File: src/rtl/next_pc_ras_unit.sv
// next_pc_ras_unit
//   Next-PC generator feeding the PC register. Chooses between sequential
//   PC+4, ID-stage branch/jal targets, an ID-stage jr target predicted by a
//   return-address stack (RAS), and an EX-stage jr misprediction redirect.
//   Also owns the RAS, a saturating mispredict counter and the IF/ID and
//   ID/EX flush requests.
//
// Ports
//   clk, rst            clock, synchronous active-high reset
//   pc_cur              current fetch PC
//   pc_write            hazard-unit front-end enable (0 = stalled)
//   id_pc               PC of the instruction in ID
//   id_branch_taken/_target, id_jal/_target, id_jr   ID-stage control flow
//   ex_jr, ex_jr_actual, ex_jr_pred, ex_jr_pred_valid  EX-stage jr check
//   pc_next, pc_write_o to the PC register (PC_in / PCwrite)
//   flush_if, flush_id  squash IF/ID and ID/EX registers
//   jr_pred, jr_pred_valid  RAS top of stack, piped along with the ID jr
//   mispredict_cnt      saturating count of EX jr mispredicts
module next_pc_ras_unit #(
    parameter int DEPTH = 4,
    parameter int CNT_W = 16
) (
    input  logic              clk,
    input  logic              rst,
    input  logic [31:0]       pc_cur,
    input  logic              pc_write,
    input  logic [31:0]       id_pc,
    input  logic              id_branch_taken,
    input  logic [31:0]       id_branch_target,
    input  logic              id_jal,
    input  logic [31:0]       id_jal_target,
    input  logic              id_jr,
    input  logic              ex_jr,
    input  logic [31:0]       ex_jr_actual,
    input  logic [31:0]       ex_jr_pred,
    input  logic              ex_jr_pred_valid,
    output logic [31:0]       pc_next,
    output logic              pc_write_o,
    output logic              flush_if,
    output logic              flush_id,
    output logic [31:0]       jr_pred,
    output logic              jr_pred_valid,
    output logic [CNT_W-1:0]  mispredict_cnt
);

    localparam int PTR_W = $clog2(DEPTH);
    localparam int OCC_W = $clog2(DEPTH + 1);
    localparam logic [OCC_W-1:0] OCC_FULL = OCC_W'(DEPTH);

    logic [31:0]      stack [DEPTH];
    logic [PTR_W-1:0] tos;
    logic [OCC_W-1:0] count;

    logic             ex_mis;
    logic             id_fire;
    logic             do_push;
    logic             do_pop;
    logic [PTR_W-1:0] tos_m1;

    // Saturating increment: holds at all-ones instead of wrapping.
    function automatic logic [CNT_W-1:0] sat_inc(input logic [CNT_W-1:0] v);
        if (&v) begin
            return v;
        end
        return v + CNT_W'(1);
    endfunction

    // Occupancy increment clamped at DEPTH; a full stack overwrites its
    // oldest entry while the occupancy stays at DEPTH.
    function automatic logic [OCC_W-1:0] occ_inc(input logic [OCC_W-1:0] v);
        if (v == OCC_FULL) begin
            return v;
        end
        return v + OCC_W'(1);
    endfunction

    assign ex_mis  = ex_jr & (~ex_jr_pred_valid | (ex_jr_actual != ex_jr_pred));
    // ID is only allowed to touch the RAS when it actually advances and is
    // not on a wrong path being squashed by an EX redirect.
    assign id_fire = pc_write & ~ex_mis;
    assign do_push = id_fire & id_jal;
    assign do_pop  = id_fire & id_jr & ~id_jal & (count != '0);
    assign tos_m1  = tos - PTR_W'(1);

    assign jr_pred_valid = (count != '0);
    assign jr_pred       = jr_pred_valid ? stack[tos_m1] : 32'h0;

    always_comb begin
        pc_next  = pc_cur + 32'd4;
        flush_if = 1'b0;
        if (ex_mis) begin
            pc_next  = ex_jr_actual;
            flush_if = 1'b1;
        end else if (id_branch_taken) begin
            pc_next  = id_branch_target;
            flush_if = 1'b1;
        end else if (id_jal) begin
            pc_next  = id_jal_target;
            flush_if = 1'b1;
        end else if (id_jr && jr_pred_valid) begin
            pc_next  = jr_pred;
            flush_if = 1'b1;
        end
    end

    assign flush_id   = ex_mis;
    // An EX redirect must land even while the front end is stalled.
    assign pc_write_o = pc_write | ex_mis;

    always_ff @(posedge clk) begin
        if (rst) begin
            for (int i = 0; i < DEPTH; i++) begin
                stack[i] <= 32'h0;
            end
            tos            <= '0;
            count          <= '0;
            mispredict_cnt <= '0;
        end else begin
            if (do_push) begin
                stack[tos] <= id_pc + 32'd4;
                tos        <= tos + PTR_W'(1);
                count      <= occ_inc(count);
            end else if (do_pop) begin
                tos   <= tos_m1;
                count <= count - OCC_W'(1);
            end
            if (ex_mis) begin
                mispredict_cnt <= sat_inc(mispredict_cnt);
            end
        end
    end

endmodule
File: config.mk
export PLATFORM = asap7
export DESIGN_NAME = next_pc_ras_unit
export DESIGN_NICKNAME = d
export VERILOG_FILES = /design/src/rtl/next_pc_ras_unit.sv
export SDC_FILE = /design/constraint.sdc
export NUM_CORES = 1
export LEC_CHECK = 0
export BUFFER_PORTS_ARGS = -buffer_cell BUFx4_ASAP7_75t_R
export CORE_MARGIN = 0.5
export CORE_UTILIZATION = 60
export CORNER = TC
export CTS_CLUSTER_SIZE = 40
export DETAILED_ROUTE_END_ITERATION = 6
export PLACE_DENSITY = 0.88
export SLEW_MARGIN = 10
export SYNTH_ARGS = -nofsm -noshare
export SYNTH_HDL_FRONTEND = slang
export SYNTH_SLANG_ARGS = --single-unit
File: constraint.sdc
# times in ps, capacitances in fF
create_clock -name clk -period 705 [get_ports clk]
set_input_delay 70.5 -clock clk [delete_from_list [all_inputs] [get_ports clk]]
set_output_delay 70.5 -clock clk [all_outputs]
set_load 2 [all_outputs]
==> metrics <==
compound-cell area share of the yosys netlist 33.8%; post-synthesis adder-cell area fraction 0%; leakage power 179 nW; cell area after synthesis 158 um^2; Fmax 1570 MHz; total gr overflow 0; die height 17.2 um; Total Wirelength 4330 um; most common cell after layout, fill and taps aside BUFx4; startpoint of the worst hold path id_pc[2]; Main synth FF type DFFHQNx1; final-report setup violation count 0; crit start category register; core box area 257 um^2; Max-cap violations 0; Cells after Synth 1,278; gpl congestion 0.616; share of cells above drive strength 1 43.2%; post-cts resize count 0; CTS tree built; first-pass GRT wire length 6460 um; worst-path fanout max 19; largest family of logic cells by synthesized area compound AO/OA/AOI/OAI gates; Worst path top cell family by delay simple AND/OR/NAND/NOR gates; unrepaired setup endpoints after global routing false; root buffer cell BUFx4; arrival time worst endpoint 566 ps; Worst-Margin Slew 237 ps; smallest hold slack 19.2 ps; Rel. slew slack 25.9%; Clock Skew 7.17 ps; worst min path class input pin to register; fin crit period 637 ps; DR iter-0 viols 384; Clk Latency, worst-skew pair 87 ps; Syn Nets 1,478; site row count 59; Reg clk slew, reported paths 15 ps; post-route ant nets 0; Die Wd 17.2 um; Vias 13,452; Total GRT Usage 17.1%; sequential element share of the synthesized area 27.5%; Tcrit/Tclk final 90.3%; PwrDens 3660 nW/um^2; Reg2Reg Setup Slack 229 ps; DRC violations left 0; hold buffers post-CTS 0; crit-path max cell delay 91 ps; WL/cell 2.67 um; WP depth 10; largest net degree at the start of global routing 70; Worst Hold Depth 2; DP HPWL 3250 um; post-synthesis cell type count 40; Mapped Avg Cell Area 0.124 um^2; Slowest-stage cell, CP NAND2x1; CTS Buf Count 17; Max rail drop VDD 1.91 mV; CP bufs+invs 3; yosys warns 1; die area 297 um^2; XOR/XNOR Fraction of Synth Area 8.02%; register area 43.5 um^2; launch point of the worst reg-to-reg path tos[0]$_SDFFE_PP0P_; Initial Utilization 61.4%; most frequent cells in the layout 284 x BUFx4, 161 x INVx1, 148 x DFFHQNx1; Register-to-Register Path Depth 4; Initial DRT Pass Iterations 4; CTS sink cnt 149; CP endpoint kind output pin; CP Data Required Time 635 ps; vias per cell 8.30; status complete, no violations; H-tree depth 4; Slew Limit Fails 0; final hold vios 0; Seq cells post-synth 149; post-CTS setup buffers 0; r2r endpoint stack[1][30]$_SDFFCE_PN0P_; vias in the first global route 11,895; setup TNS after final layout 0 ps; fill count 1,258; IO Count 284; port bufs 283; Nets 1,690; clock buffer depth 2; WHS Endpoint stack[3][2]$_DFFE_PP_; post-synthesis simple-gate area fraction 20.8%; fraction of registers with async set/reset 0%; kind of critical path register to output pin; Antenna Cells 0; Layout area overhead 19.8%; multi-input logic area 98.9 um^2; sequence of cells on the critical path AND3x1 > BUFx3 > INVx1 > NAND2x1 > AND2x2 > NAND2x1 > AO21x1 > OA211x2 > AO21x1 > BUFx4
metal layers:
metal | track usage [%] | up-vias | wire [um]
M4 | 5.45 | 158 | 633
M2 | 38.3 | 7145 | 1400
M3 | 35.8 | 1184 | 2180
M5 | 3.38 | 0 | 113
M6 | 0 | 0 | 0
M1 | - | 4965 | -
M7 | 0 | - | 0
sequential cells by signal, indices dropped and copies added, names as in the netlist:
register        cells
tos                 2
stack             128
mispredict_cnt     16
count               3
Yosys cell counts, types with 9 or more instances:
cell type | n | area [um^2]
BUFx3 | 19 | 1.66
OA21x2 | 62 | 6.33
AO31x2 | 27 | 6.30
BUFx2 | 81 | 5.90
OAI22x1 | 60 | 8.75
OA211x2 | 94 | 11.0
AO21x1 | 101 | 8.84
AOI21x1 | 29 | 3.38
XNOR2x2 | 52 | 8.34
AO22x1 | 10 | 1.31
AND4x1 | 37 | 3.78
XOR2x2 | 27 | 4.33
AND2x2 | 31 | 2.71
OR3x1 | 34 | 2.97
NAND2x1 | 64 | 5.60
AND5x1 | 9 | 1.05
DFFHQNx1 | 149 | 43.4
NOR2x1 | 73 | 6.39
INVx1 | 161 | 7.04
OAI21x1 | 9 | 1.05
OR4x1 | 34 | 3.47
AO221x1 | 25 | 3.65
AND3x1 | 44 | 3.85
power breakdown:
group / switching, mW / internal, mW
Sequential: 0.00478 / 0.259
Combinational: 0.0784 / 0.0806
Clock: 0.0976 / 0.174
worst max-delay path by stage:
| stage | from | endpoint | slack, ps |
|---|---|---|---|
| floorplan | ex_jr_pred[9] | pc_next[30] | 283 |
| global placement | ex_jr_actual[9] | stack[0][22]$_SDFFCE_PN0P_ | 159 |
| detailed placement | ex_jr_actual[9] | stack[0][22]$_SDFFCE_PN0P_ | 153 |
| CTS | count[1]$_SDFFE_PP0P_ | pc_next[6] | 67 |
| global route | count[1]$_SDFFE_PP0P_ | pc_next[6] | 47 |
| finish | count[1]$_SDFFE_PP0P_ | pc_next[6] | 68 |
per-stage QoR:
step | util, % | cells | total power, mW | worst slack [ps] | cell area [um^2]
after floorplan | - | 1278 | 0.373 | 283 | 158
after global placement | 71.3 | 1589 | 0.428 | 159 | 183
after detailed placement | 71.3 | 1589 | 0.429 | 153 | 183
after CTS | 73.6 | 1620 | 0.692 | 67.3 | 189
after global routing | 73.6 | 1620 | 0.706 | 46.6 | 189
final | 73.6 | 1620 | 0.694 | 68.3 | 189
cells by family (layout without fill, tap and decap cells):
kind of cell | count (synthesis) | in the layout
compound gates | 436 | 436
simple gates | 345 | 345
flops | 149 | 149
buf+inv | 269 | 493
xor+xnor | 79 | 79
final cells by class:
type / count / area share [%]
Multi-Input combinational cell: 860 / 52.2
Sequential cell: 149 / 23.0
Timing Repair Buffer: 300 / 16.0
Inverter: 162 / 3.76
Clock buffer: 28 / 3.09
Tap cell: 118 / 1.82
Clock inverter: 3 / 0.115
Power figures use the tool's default switching activity.
